### config.mk
export PLATFORM = ihp-sg13g2
export DESIGN_NAME = mesi_snoop_responder_flat
export DESIGN_NICKNAME = d
export VERILOG_FILES = /design/src/rtl/mesi_snoop_responder_if.sv /design/src/rtl/mesi_snoop_responder.sv /design/src/flat_wrapper.sv
export SDC_FILE = /design/constraint.sdc
export NUM_CORES = 1
export LEC_CHECK = 0
export ABC_AREA = 1
export ABC_CLOCK_PERIOD_IN_PS = 1900
export BUFFER_PORTS_ARGS = -buffer_cell sg13g2_buf_2
export CAP_MARGIN = 20
export CORE_MARGIN = 25
export CORE_UTILIZATION = 36
export DETAILED_ROUTE_END_ITERATION = 8
export SETUP_SLACK_MARGIN = 0.02
export SLEW_MARGIN = 5
export SYNTH_ARGS = -nofsm -noshare
export SYNTH_HDL_FRONTEND = slang
export SYNTH_SLANG_ARGS = --single-unit
### constraint.sdc
create_clock -name clk -period 1.9 [get_ports clk]
set_input_delay 0.095 -clock clk [delete_from_list [all_inputs] [get_ports clk]]
set_output_delay 0.095 -clock clk [all_outputs]
set_load 0.05 [all_outputs]
### src/rtl/mesi_snoop_responder_if.sv
// Bus-side signal bundle for the MESI snoop responder: local update port,
// snoop request/response, writeback handshake and line observation.
interface mesi_snoop_responder_if #(
   parameter int ADDR_W  = 32,
   parameter int INDEX_W = 2
);
   // valid/ready pairs: a transfer happens on a rising edge where both are 1;
   // the source holds its payload stable while valid is high and not yet accepted.
   logic               loc_upd_valid;
   logic               loc_upd_ready;
   logic [ADDR_W-1:0]  loc_upd_addr;
   logic [1:0]         loc_upd_state;
   logic               snp_valid;
   logic               snp_ready;
   logic [1:0]         snp_op;
   logic [ADDR_W-1:0]  snp_addr;
   logic               rsp_valid;
   logic               rsp_ready;
   logic [1:0]         rsp_result;
   logic               wb_valid;
   logic [ADDR_W-1:0]  wb_addr;
   logic               wb_ack;
   logic [INDEX_W-1:0] dbg_index;
   logic [1:0]         dbg_state;
   logic [1:0]         dbg_fsm;

   modport slave (
      input  loc_upd_valid, loc_upd_addr, loc_upd_state,
      input  snp_valid, snp_op, snp_addr, rsp_ready, wb_ack, dbg_index,
      output loc_upd_ready, snp_ready, rsp_valid, rsp_result,
      output wb_valid, wb_addr, dbg_state, dbg_fsm
   );

   modport master (
      output loc_upd_valid, loc_upd_addr, loc_upd_state,
      output snp_valid, snp_op, snp_addr, rsp_ready, wb_ack, dbg_index,
      input  loc_upd_ready, snp_ready, rsp_valid, rsp_result,
      input  wb_valid, wb_addr, dbg_state, dbg_fsm
   );
endinterface

### src/rtl/mesi_snoop_responder.sv
// Snoop responder for a small direct-mapped set of MESI lines: answers bus
// snoops with NOHIT/HIT/HITM, writing back Modified lines before responding.
module mesi_snoop_responder #(
   parameter int ADDR_W   = 32,
   parameter int INDEX_W  = 2,
   parameter int OFFSET_W = 6
) (
   input  logic                   clk,
   input  logic                   reset,
   mesi_snoop_responder_if.slave  bus
);
   localparam int LINES = 1 << INDEX_W;
   localparam int TAG_W = ADDR_W - OFFSET_W - INDEX_W;

   localparam logic [1:0] MESI_I    = 2'b00;
   localparam logic [1:0] MESI_S    = 2'b01;
   localparam logic [1:0] MESI_M    = 2'b11;
   localparam logic [1:0] OP_READ   = 2'b00;
   localparam logic [1:0] RES_NOHIT = 2'b00;
   localparam logic [1:0] RES_HIT   = 2'b01;
   localparam logic [1:0] RES_HITM  = 2'b10;

   typedef enum logic [1:0] {
      ST_IDLE      = 2'd0,
      ST_LOOKUP    = 2'd1,
      ST_WRITEBACK = 2'd2,
      ST_RESPOND   = 2'd3
   } fsm_t;

   fsm_t               state_q, state_d;
   logic [1:0]         op_q, op_d;
   logic [INDEX_W-1:0] idx_q, idx_d;
   logic [TAG_W-1:0]   tag_q, tag_d;
   logic [1:0]         result_q, result_d;
   logic [1:0]         pend_q, pend_d;
   logic [TAG_W-1:0]   line_tag_q [LINES];
   logic [TAG_W-1:0]   line_tag_d [LINES];
   logic [1:0]         line_st_q  [LINES];
   logic [1:0]         line_st_d  [LINES];

   logic [INDEX_W-1:0] upd_idx, snp_idx;
   logic [TAG_W-1:0]   upd_tag, snp_tag;
   logic               upd_block, upd_fire, hit;
   logic [1:0]         snoop_new_st;

   assign upd_idx = bus.loc_upd_addr[OFFSET_W +: INDEX_W];
   assign upd_tag = bus.loc_upd_addr[ADDR_W-1 -: TAG_W];
   assign snp_idx = bus.snp_addr[OFFSET_W +: INDEX_W];
   assign snp_tag = bus.snp_addr[ADDR_W-1 -: TAG_W];

   // The snoop owns its captured line from LOOKUP until its update lands.
   assign upd_block = ((state_q == ST_LOOKUP) || (state_q == ST_WRITEBACK))
                      && (upd_idx == idx_q);
   assign upd_fire  = bus.loc_upd_valid && !upd_block;

   assign hit          = (line_tag_q[idx_q] == tag_q) && (line_st_q[idx_q] != MESI_I);
   assign snoop_new_st = (op_q == OP_READ) ? MESI_S : MESI_I;

   always_comb begin
      state_d    = state_q;
      op_d       = op_q;
      idx_d      = idx_q;
      tag_d      = tag_q;
      result_d   = result_q;
      pend_d     = pend_q;
      line_tag_d = line_tag_q;
      line_st_d  = line_st_q;

      if (upd_fire) begin
         line_tag_d[upd_idx] = upd_tag;
         line_st_d[upd_idx]  = bus.loc_upd_state;
      end

      unique case (state_q)
         ST_IDLE: begin
            if (bus.snp_valid) begin
               op_d    = bus.snp_op;
               idx_d   = snp_idx;
               tag_d   = snp_tag;
               state_d = ST_LOOKUP;
            end
         end
         ST_LOOKUP: begin
            if (!hit) begin
               result_d = RES_NOHIT;
               state_d  = ST_RESPOND;
            end else if (line_st_q[idx_q] == MESI_M) begin
               result_d = RES_HITM;
               pend_d   = snoop_new_st;
               state_d  = ST_WRITEBACK;
            end else begin
               result_d         = RES_HIT;
               line_st_d[idx_q] = snoop_new_st;
               state_d          = ST_RESPOND;
            end
         end
         ST_WRITEBACK: begin
            if (bus.wb_ack) begin
               line_st_d[idx_q] = pend_q;
               state_d          = ST_RESPOND;
            end
         end
         ST_RESPOND: begin
            if (bus.rsp_ready) state_d = ST_IDLE;
         end
         default: state_d = ST_IDLE;
      endcase
   end

   always_ff @(posedge clk or negedge reset) begin
      if (!reset) begin
         state_q  <= ST_IDLE;
         op_q     <= '0;
         idx_q    <= '0;
         tag_q    <= '0;
         result_q <= RES_NOHIT;
         pend_q   <= MESI_I;
         for (int i = 0; i < LINES; i++) begin
            line_tag_q[i] <= '0;
            line_st_q[i]  <= MESI_I;
         end
      end else begin
         state_q    <= state_d;
         op_q       <= op_d;
         idx_q      <= idx_d;
         tag_q      <= tag_d;
         result_q   <= result_d;
         pend_q     <= pend_d;
         line_tag_q <= line_tag_d;
         line_st_q  <= line_st_d;
      end
   end

   assign bus.snp_ready     = (state_q == ST_IDLE);
   assign bus.loc_upd_ready = !upd_block;
   assign bus.rsp_valid     = (state_q == ST_RESPOND);
   assign bus.rsp_result    = result_q;
   assign bus.wb_valid      = (state_q == ST_WRITEBACK);
   assign bus.wb_addr       = bus.wb_valid ? {tag_q, idx_q, {OFFSET_W{1'b0}}} : '0;
   assign bus.dbg_state     = line_st_q[bus.dbg_index];
   assign bus.dbg_fsm       = state_q;
endmodule

### src/flat_wrapper.sv
// flat-port wrapper written by rule: the top's interface ports become plain ports
module mesi_snoop_responder_flat 
#(
   parameter int ADDR_W   = 32,
   parameter int INDEX_W  = 2,
   parameter int OFFSET_W = 6
)
  (clk, reset, bus_loc_upd_valid, bus_loc_upd_addr, bus_loc_upd_state, bus_snp_valid, bus_snp_op, bus_snp_addr, bus_rsp_ready, bus_wb_ack, bus_dbg_index, bus_loc_upd_ready, bus_snp_ready, bus_rsp_valid, bus_rsp_result, bus_wb_valid, bus_wb_addr, bus_dbg_state, bus_dbg_fsm);
  mesi_snoop_responder_if #(.ADDR_W(ADDR_W), .INDEX_W(INDEX_W)) bus_i ();
  input  logic clk;
  input  logic reset;
  input wire logic [$bits(bus_i.loc_upd_valid)-1:0] bus_loc_upd_valid;
  input wire logic [$bits(bus_i.loc_upd_addr)-1:0] bus_loc_upd_addr;
  input wire logic [$bits(bus_i.loc_upd_state)-1:0] bus_loc_upd_state;
  input wire logic [$bits(bus_i.snp_valid)-1:0] bus_snp_valid;
  input wire logic [$bits(bus_i.snp_op)-1:0] bus_snp_op;
  input wire logic [$bits(bus_i.snp_addr)-1:0] bus_snp_addr;
  input wire logic [$bits(bus_i.rsp_ready)-1:0] bus_rsp_ready;
  input wire logic [$bits(bus_i.wb_ack)-1:0] bus_wb_ack;
  input wire logic [$bits(bus_i.dbg_index)-1:0] bus_dbg_index;
  output wire logic [$bits(bus_i.loc_upd_ready)-1:0] bus_loc_upd_ready;
  output wire logic [$bits(bus_i.snp_ready)-1:0] bus_snp_ready;
  output wire logic [$bits(bus_i.rsp_valid)-1:0] bus_rsp_valid;
  output wire logic [$bits(bus_i.rsp_result)-1:0] bus_rsp_result;
  output wire logic [$bits(bus_i.wb_valid)-1:0] bus_wb_valid;
  output wire logic [$bits(bus_i.wb_addr)-1:0] bus_wb_addr;
  output wire logic [$bits(bus_i.dbg_state)-1:0] bus_dbg_state;
  output wire logic [$bits(bus_i.dbg_fsm)-1:0] bus_dbg_fsm;
  assign bus_i.loc_upd_valid = bus_loc_upd_valid;
  assign bus_i.loc_upd_addr = bus_loc_upd_addr;
  assign bus_i.loc_upd_state = bus_loc_upd_state;
  assign bus_i.snp_valid = bus_snp_valid;
  assign bus_i.snp_op = bus_snp_op;
  assign bus_i.snp_addr = bus_snp_addr;
  assign bus_i.rsp_ready = bus_rsp_ready;
  assign bus_i.wb_ack = bus_wb_ack;
  assign bus_i.dbg_index = bus_dbg_index;
  assign bus_loc_upd_ready = bus_i.loc_upd_ready;
  assign bus_snp_ready = bus_i.snp_ready;
  assign bus_rsp_valid = bus_i.rsp_valid;
  assign bus_rsp_result = bus_i.rsp_result;
  assign bus_wb_valid = bus_i.wb_valid;
  assign bus_wb_addr = bus_i.wb_addr;
  assign bus_dbg_state = bus_i.dbg_state;
  assign bus_dbg_fsm = bus_i.dbg_fsm;
  mesi_snoop_responder #(.ADDR_W(ADDR_W), .INDEX_W(INDEX_W), .OFFSET_W(OFFSET_W)) u_core (.clk(clk), .reset(reset), .bus(bus_i));
endmodule
# == Word-level counts from Yosys, hierarchy flattened ==
# Cells that the tools add are included.
# op_classes
n_lt_le_gt_ge,5
eq_ne,9
muxes,34
n_bitwise,3
n_reduce_logical,13
# ops
cell,n
bitwise mux 96 bit,1
2-to-1 mux 24 bit,3
binary-select mux 24 bit (select 2 bit),1
demux 24 bit (select 2 bit),1
2-to-1 mux 32 bit,1
2-to-1 mux 8 bit,4
bitwise mux 8 bit,3
== test 24 bit,1
2-to-1 mux 2 bit,12
case mux 8 bit (2 select lines),1
>= comparator 3 bit (second input constant),3
inverter 2 -> 3 bit,3
binary-select mux 2 bit (select 2 bit),2
demux 2 bit (select 2 bit),2
case mux 2 bit (4 select lines),1
== test 2 bit (second input constant),3
< comparator 3 x 1 -> 1 bit (second input constant),2
!= test 2 bit (second input constant),3
AND reduction 3 bit,2
logical AND 1 bit,5
logical NOT 2 bit,2
== test 2 x 1 -> 1 bit (second input constant),1
== test 2 bit,1
2-to-1 mux 1 bit,2
4 further kinds,4
# word_totals
ff_bits,138
input_bits,76

# == Logic depth before layout (Yosys ltp) ==
# Gate-level depths: netlist of run 1.
# logic_depth
word_depth,11
depth_mapped,18

# == Worst setup path before layout of run 1 ==
# Ideal clock, no wire load.
# synth_path
path_type,flip-flop to flip-flop
start,register u_core.state_q[1] (netlist: u_core.bus.dbg_fsm[1])
end,register u_core.line_tag_q[57] (netlist bit)
setup_time_ns,0.123
arrival_ns,2.008
required_ns,1.777
slack_ns,-0.230
stages_incl_launch_ff,12
n_path_buf,3
period_less_slack_ns,2.130
path_cell_list,dfrbpq_1 inv_1 nor2_1 nor2_1 nand3b_1 nand2_1 nor2b_1 nand2_1 buf_2 buf_2 buf_2 o21ai_1
# synth_via
elab_chain_cells,5
# synth_lines
element,line_no,rtl
from (decl),mesi_snoop_responder.sv:30,"fsm_t state_q, state_d;"
from (signal assigned),mesi_snoop_responder.sv:123,state_q <= state_d;
== test 2 bit,--,
named net bus_wb_valid,flat_wrapper.sv:25,output wire logic [$bits(bus_i.wb_valid)-1:0] bus_wb_valid;
logical OR 1 bit,mesi_snoop_responder.sv:52,assign upd_block = ((state_q == ST_LOOKUP) || (state_q == ST_WRITEBACK))
logical AND 1 bit,mesi_snoop_responder.sv:53,&& (upd_idx == idx_q);
logical NOT 1 bit,mesi_snoop_responder.sv:54,assign upd_fire = bus.loc_upd_valid && !upd_block;
named net bus_loc_upd_ready,flat_wrapper.sv:21,output wire logic [$bits(bus_i.loc_upd_ready)-1:0] bus_loc_upd_ready;
logical AND 1 bit,mesi_snoop_responder.sv:54,
to (signal assigned),mesi_snoop_responder.sv:129,line_tag_q <= line_tag_d;
to (decl),mesi_snoop_responder.sv:36,logic [TAG_W-1:0] line_tag_q [LINES];
# The timed path passes the listed nets, and every way through them passes these cells.
# A chain may end at the register's enable or synchronous reset.

# == Worst setup path in the final report of run 1 ==
# layout_path
start,register u_core.state_q[1] (netlist: u_core.bus.dbg_fsm[1])
end,register u_core.line_tag_q[55] (netlist bit)
# layout_via
elab_chain_cells,5
# layout_lines
element,line_no
== test 2 x 1 -> 1 bit or == test 2 bit (tied branches),mesi_snoop_responder.sv:52
logical OR 1 bit (*),mesi_snoop_responder.sv:52
logical AND 1 bit (*),mesi_snoop_responder.sv:53
logical NOT 1 bit (*),mesi_snoop_responder.sv:54
logical AND 1 bit (*),mesi_snoop_responder.sv:54
# Every way passes the cells marked *; elsewhere a longest branch is shown, timed or not.

==> metrics.txt, run 1 <==
Worst EP arrival=2.01 ns; Setup Slack @ Placement=0.0924 ns; commonest non-fill, non-tap cell in the layout=nand2_1; cell area after layout=17000 sq um; FP Rows=50; clock period minus worst slack=1.77 ns; fin. max-slew vios=0; slowest CP cell=nand2_1; clock tree from TritonCTS=done; CP delay by family, top=simple AND/OR/NAND/NOR gates; average cell area after synthesis=14.9 sq um; portion of the post-synthesis area used by sequential elements=50.9%; global-route usage over all layers=7.19%; start-to-end type of the worst setup path=flip-flop to flip-flop; core outline area=36000 sq um; critical path startpoint category=flip-flop; wire length of the first global-routing pass=47.5 mm; class of the tightest hold or removal check=input pin to flip-flop; share of the clock period used by the worst path after layout=93.1%; layout overhead on the synthesized area=29.4%; number of search-and-repair iterations in the first detailed-routing pass=4; antenna violations before repair=0; Tightest Pin Transition=0.353 ns; number of buffers and inverters on the critical path=4; share of post-route cells with drive strength above 1=22.7%; number of buffers created by CTS=49; Max Fanout on Critical Path=8; Setup Viol. Count Final=0; number of buffers added on ports=99; Max H-tree Level=5; number of max-capacitance violations reported=0; initial core utilization=36.6%; pins over their fanout limit=1; buffers from clock root to sink, at most=3; clock transition at the registers of the reported paths=0.03 ns; tightest slew margin relative to the limit=85.9%; number of warnings reported in the yosys synthesis log=1; Design Power=13700 uW; nature of the critical path endpoint=flip-flop; total inserted antenna cells=0; # clock sinks=137; Final Skew=0.0131 ns; summed instance area of the synthesized netlist=13200 sq um; number of top-level pins=118; Via Count=6544; most frequent cells in the layout=nand2_1 (161), dfrbpq_1 (135), nor2_1 (131); number of cells on the critical path=11; Synth area leader=dfrbpq_1; dominant cell type by count on the critical path=nand2_1; Tap Cells=0; via density per instance=5.62; Clock Latency Late Sink=0.38 ns; drt wl/cell=26.9 um; sum of negative setup slack=0 ns; setup ws final=0.130 ns; remaining antenna violation count=0; vertical die dimension=241 um; worst hold slack after final layout=0.000728 ns; data required time at the worst endpoint=2.14 ns; DP HPWL=24.3 mm; width of the die=241 um; peak ir drop on the vdd network=28400 uV; setup repair after global routing missed its margin=true; number of library cell types mapped by synthesis=31; maximum number of pins on one net before global-route repair=17; number of violations reported at the end of detailed-routing iteration 0=309; final weighted congestion in routability-driven placement=0.513; cells on worst reg2reg path=11; cells traversed along the worst timing path=inv_1 -> nand2_2 -> inv_2 -> nor2_1 -> nand3b_1 -> nand2_1 -> nor2b_1 -> nand2_1 -> buf_2 -> buf_1 -> o21ai_1; top-area cell type share of the netlist area=50.9%; final layout net count=1233; root cell of the clock tree=buf_8; Max stage delay on crit path=0.25 ns; leakage power of the design=1.31 uW; failing checks=fanout limit; run status=finished, violations left; timing-limited maximum frequency=0.565 GHz; die footprint=58200 sq um; final count of hold timing violations=0; GR Overflow Total=0; placed standard-cell area=14500 sq um; total wirelength of the detailed-routed design=31.3 mm; Mapped Cells=885; number of global-route vias before repair=6852; number of storage elements in the synthesis netlist=137; PwrDens=804 nW/um^2; biggest area contributors in the synthesized netlist=dfrbpq_1 (51%), nand2_1 (9.1%), nor2_1 (7.4%); WHS Path Cells=3; drt drc=0
==> cells by family after synthesis <==
| kind of cell | after synthesis | share of synthesized area, % |
|---|---|---|
| flip-flops | 137 | 50.9 |
| AO/OA/AOI/OAI | 143 | 9.94 |
| XOR/XNOR | 8 | 0.881 |
| AND/OR/NAND/NOR | 469 | 29.4 |
| multiplexers | 8 | 1.10 |
| buffers and inverters | 119 | 7.73 |
| other | 1 | 0.0551 |
==> Yosys cell counts (all sizes together) <==
library cell	instances
a22oi	2
xnor2	8
a21o	1
nand4	5
tielo	1
mux2	8
nand2	193
dfrbpq	137
nand3b	2
nor3	10
a21oi	76
and3	1
nand3	40
nor2	155
nor2b	58
nand2b	5
o21ai	64
inv	71
buf	48
==> per-layer routing <==
metal   wire (um)  track usage (%)
Metal2      17100             17.6
Metal3      13800             11.8
Metal5          7                0
Metal4        385                0
==> through the flow <==
stage,utilization (%),std cells
after CTS,47.0,1163
final,47.3,1165
after floorplan,-,890
after global placement,40.1,1048
after detailed placement,40.1,1049
after global routing,47.3,1165
==> area by class of cell <==
class / instances / area, sq um
fillers: 2135 / 19000
flip-flops and latches: 137 / 6720
multi-input cells: 628 / 5480
repair buffers: 264 / 2820
clock buffers: 50 / 1510
inverters: 71 / 434
clock inverters: 9 / 49.0
tie cells: 6 / 43.5
==> timing repair <==
item	in CTS	in global routing
gates resized for setup	0	32
setup buffers	0	2
setup endpoints to repair	0	18
hold buffers	55	0
endpoints found under the hold margin	125	0
==> flip-flops by register name (all words and copies together), names as in the netlist <==
signal / count
u_core.bus.dbg_fsm: 2
u_core.line_tag_q: 96
u_core.op_q: 2
u_core.bus.rsp_result: 2
u_core.idx_q: 2
u_core.pend_q: 1
u_core.line_st_q: 8
u_core.tag_q: 24
==> where the power goes <==
| group | internal [uW] | switching [uW] |
|---|---|---|
| registers | 5360 | 421 |
| clock network | 2510 | 1060 |
| logic | 1690 | 2650 |
==> worst paths after layout <==
| kind | endpoint | startpoint | slack [ns] |
|---|---|---|---|
| max | u_core.line_tag_q[55] | u_core.bus.dbg_fsm[1] | 0.13 |
| min | u_core.line_tag_q[84] | bus_loc_upd_addr[20] | 0.0007 |
| max reg2reg | u_core.line_tag_q[55] | u_core.bus.dbg_fsm[1] | 0.13 |
| min reg2reg | u_core.line_tag_q[4] | u_core.line_tag_q[4] | 0.29 |
| max in group asynchronous | u_core.line_tag_q[94] | reset | 0.95 |
| min in group asynchronous | u_core.tag_q[9] | reset | 0.35 |
==> worst register-to-register path, stage by stage, from the launching register on <==
cell and delay [ns]:
dfrbpq_2 0.19, inv_1 0.06, nand2_2 0.08, inv_2 0.04, nor2_1 0.14, nand3b_1 0.13, nand2_1 0.11, nor2b_1 0.10
nand2_1 0.25, buf_2 0.22, buf_1 0.19, o21ai_1 0.12
No activity file was read; power rests on OpenSTA's default activity.
==> run 2, diff against run 1 <==
--- a/config.mk
+++ b/config.mk
@@ -6,7 +6,7 @@
 export NUM_CORES = 1
 export LEC_CHECK = 0
 export ABC_AREA = 1
-export ABC_CLOCK_PERIOD_IN_PS = 1900
+export ABC_CLOCK_PERIOD_IN_PS = 2000
 export BUFFER_PORTS_ARGS = -buffer_cell sg13g2_buf_2
 export CAP_MARGIN = 20
 export CORE_MARGIN = 25
==> constraint.sdc (replaced) <==
create_clock -name clk -period 2 [get_ports clk]
set_input_delay 0.1 -clock clk [delete_from_list [all_inputs] [get_ports clk]]
set_output_delay 0.1 -clock clk [all_outputs]
set_load 0.05 [all_outputs]
==> run 2 against run 1 <==
The flow still finishes with violations (fanout limit). Clock skew is 0.0056 ns lower. Setup slack better by 0.099 ns. Critical endpoint is now u_core.line_st_q[2]. Clock-buffer cell count is 1 lower. Critical path type unchanged. Largest cell class unchanged.
==> metrics.txt, run 2 (synthesized netlist as in run 1, its figures left out) <==
flop2flop setup slack=0.23 ns (+0.10 ns); nature of the critical path endpoint=flip-flop; proportion of power drawn by flip-flops and latches=42.9% (+0.7 points); worst hold slack after final layout=0.0250 ns (+0.0243 ns); Max Fanout on Critical Path=8 (unchanged); clock transition at the registers of the reported paths=0.03 ns (about the same); total inserted antenna cells=0 (unchanged); startpoint of the worst register-to-register path=u_core.idx_q[1]; share of post-route cells with drive strength above 1=21.3% (-1.4 points); number of buffers added on ports=99 (unchanged); drt wl/cell=26.5 um (-1.5%); core outline area=36000 sq um (unchanged); class of the tightest hold or removal check=input pin to flip-flop; wire length of the first global-routing pass=46.7 mm (-1.8%); Final Skew=0.00743 ns (-0.00565 ns); Top Registers=u_core.line_tag_q x96, u_core.tag_q x24, u_core.line_st_q x8; maximum number of pins on one net before global-route repair=17 (unchanged); global-route usage over all layers=7.06% (-0.14 points); total wirelength of the detailed-routed design=30.6 mm (-2.2%); Setup Viol. Count Final=0 (unchanged); share of power burned in combinational logic=30.8% (-0.9 points); number of max-capacitance violations reported=0 (unchanged); final count of hold timing violations=0 (unchanged); endpoint of the most critical register-to-register path=u_core.line_st_q[2]; Tap Cells=0 (unchanged); pins over their fanout limit=1 (unchanged); number of global-route vias before repair=6777 (-1.1%); Clock Latency Late Sink=0.37 ns (about the same); slowest CP cell=dfrbpq_1; clock period minus worst slack=1.77 ns (+0.000700 ns); most frequent cells in the layout=nand2_1 (165), dfrbpq_1 (136), nor2_1 (133); peak ir drop on the vdd network=15800 uV (-44%); PwrDens=760 nW/um^2 (-5.4%); number of buffers created by CTS=49 (unchanged); Max stage delay on crit path=0.19 ns (-0.06 ns); fin. max-slew vios=0 (unchanged); commonest non-fill, non-tap cell in the layout=nand2_1; failing checks=fanout limit; data required time at the worst endpoint=2.25 ns (+0.11 ns); final weighted congestion in routability-driven placement=0.517 (+0.80%); internal power component=9000 uW (-5.9%); Metal4 usage=0.0149% (+0.015 points); buffers from clock root to sink, at most=3 (unchanged); flip-flop count of the largest register, all copies and words added=96 (unchanged); width of the die=241 um (unchanged); placed standard-cell area=14400 sq um (-0.13%); share of the clock period used by the worst path after layout=88.5% (-4.6 points); FP Rows=50 (unchanged); vertical die dimension=241 um (unchanged); GR Overflow Total=0 (unchanged); setup repair after global routing missed its margin=true; DP HPWL=23.6 mm (-2.9%); power share of the clock group=26.3% (+0.2 points); Max H-tree Level=5 (unchanged); cells on worst reg2reg path=16 (+5); total setup buffers inserted after CTS=0 (unchanged); drt drc=0 (unchanged); number of violations reported at the end of detailed-routing iteration 0=305 (-1.3%); run status=finished, violations left; Via Count=6504 (-0.61%); Worst EP arrival=2.02 ns (about the same); die footprint=58200 sq um (unchanged); termination of the worst setup path=u_core.line_st_q[2]; final layout net count=1226 (-0.57%); tightest slew margin relative to the limit=82.9% (-3.0 points); antenna violations before repair=0 (unchanged); # clock sinks=137 (unchanged); largest reg by FF count=u_core.line_tag_q; critical path startpoint category=flip-flop; remaining antenna violation count=0 (unchanged); switching share of power=30.0% (-0.17 points); gr busiest metal=Metal2; start-to-end type of the worst setup path=flip-flop to flip-flop; initial core utilization=36.6% (unchanged); Tightest Pin Transition=0.428 ns (+0.0746 ns); layout overhead on the synthesized area=28.4%; switching power summed over all nets=3850 uW (-6.6%); via density per instance=5.62 (about the same); sum of negative setup slack=0 ns (unchanged); number of placed cells counting well taps=1043 (-0.57%); Metal3 global-route usage=11.4% (-0.35 points); cell area after layout=16900 sq um (-0.79%); number of top-level pins=118 (unchanged); number of search-and-repair iterations in the first detailed-routing pass=4 (unchanged); Finished Layout Cells=1157 (-0.69%); cells traversed along the worst timing path=buf_8 -> buf_1 -> buf_1 -> nand3_1 -> nand2_1 -> nor2_1 -> xnor2_1 -> nor2_1 -> nand2_1 -> nor2_2 -> nand2_2 -> nor2_2 -> nand3_1 -> nor3_1 -> nor2b_1 -> nand2_2; clock tree from TritonCTS=done; timing-limited maximum frequency=0.565 GHz (about the same); leakage power of the design=1.31 uW (+0.43%); root cell of the clock tree=buf_8; worst setup path startpoint=u_core.idx_q[1]; Metal2 Resource Use GR=17.4% (-0.19 points)
[run 2: changes by cell type in the layout (fill, tap and decap cells not counted), sizes merged]
cell         before  now
buf             259  250
dlygate4sd3      55   56
[run 2: routing by layer]
metal | up-vias | routed length (um)
Metal5 | - | 25
Metal4 | 2 | 747
Metal3 | 81 | 13600
Metal2 | 2964 | 16200
Metal1 | 3457 | -
[run 2: power groups by stage]
| stage | clock network [uW] | registers [uW] | logic, uW |
|---|---|---|---|
| 5_1_grt | 3560 | 5600 | 4360 |
| 3_5_place_dp | 0 | 5540 | 3880 |
| 4_1_cts | 3410 | 5520 | 3980 |
| 2_1_floorplan | 0 | 5420 | 2860 |
| 3_3_place_gp | 0 | 5530 | 3830 |
| 6_report | 3390 | 5510 | 3960 |
[run 2: how the worst min path moves through the flow]
stage                                    start                    end  slack (ns)  cells after the start
after floorplan                          reset  u_core.bus.dbg_fsm[0]        0.20                      0
after global placement    u_core.line_tag_q[3]   u_core.line_tag_q[3]        0.27                      2
after detailed placement  bus_loc_upd_addr[19]  u_core.line_tag_q[83]        0.28                      3
after CTS                  bus_loc_upd_addr[6]  u_core.line_tag_q[46]       0.002                      4
after global routing       bus_loc_upd_addr[6]  u_core.line_tag_q[46]        0.01                      4
final                      bus_loc_upd_addr[6]  u_core.line_tag_q[46]        0.03                      4
[run 2: layout make-up]
cell class                      count  area [sq um]
Fill cell                        2154         19100
Inverter                           71           434
Timing Repair Buffer              257          2730
Multi-Input combinational cell    628          5450
Clock buffer                       49          1500
Clock inverter                      9          49.0
Sequential cell                   137          6710
Tie cell                            6          43.5
[run 2: through the flow]
step / total power (uW) / util [%] / worst slack, ns
4_1_cts: 12900 / 46.9 / 0.146
3_3_place_gp: 9360 / 40.1 / 0.169
6_report: 12900 / 47.0 / 0.230
3_5_place_dp: 9420 / 40.1 / 0.159
2_1_floorplan: 8280 / - / 0.0633
5_1_grt: 13500 / 47.0 / 0.0191
[run 2: critical path: cells and delay by family (launching register included)]
kind / cells / cell delay, ns
buffers and inverters: 3 / 0.38
AND/OR/NAND/NOR: 12 / 0.96
XOR/XNOR: 1 / 0.10
flip-flops: 1 / 0.19
[run 2: timing repair]
action,in CTS,in global routing
hold endpoints to repair,123,1
endpoints found under the setup margin,0,6
hold buffers,55,1
resized for setup,0,3
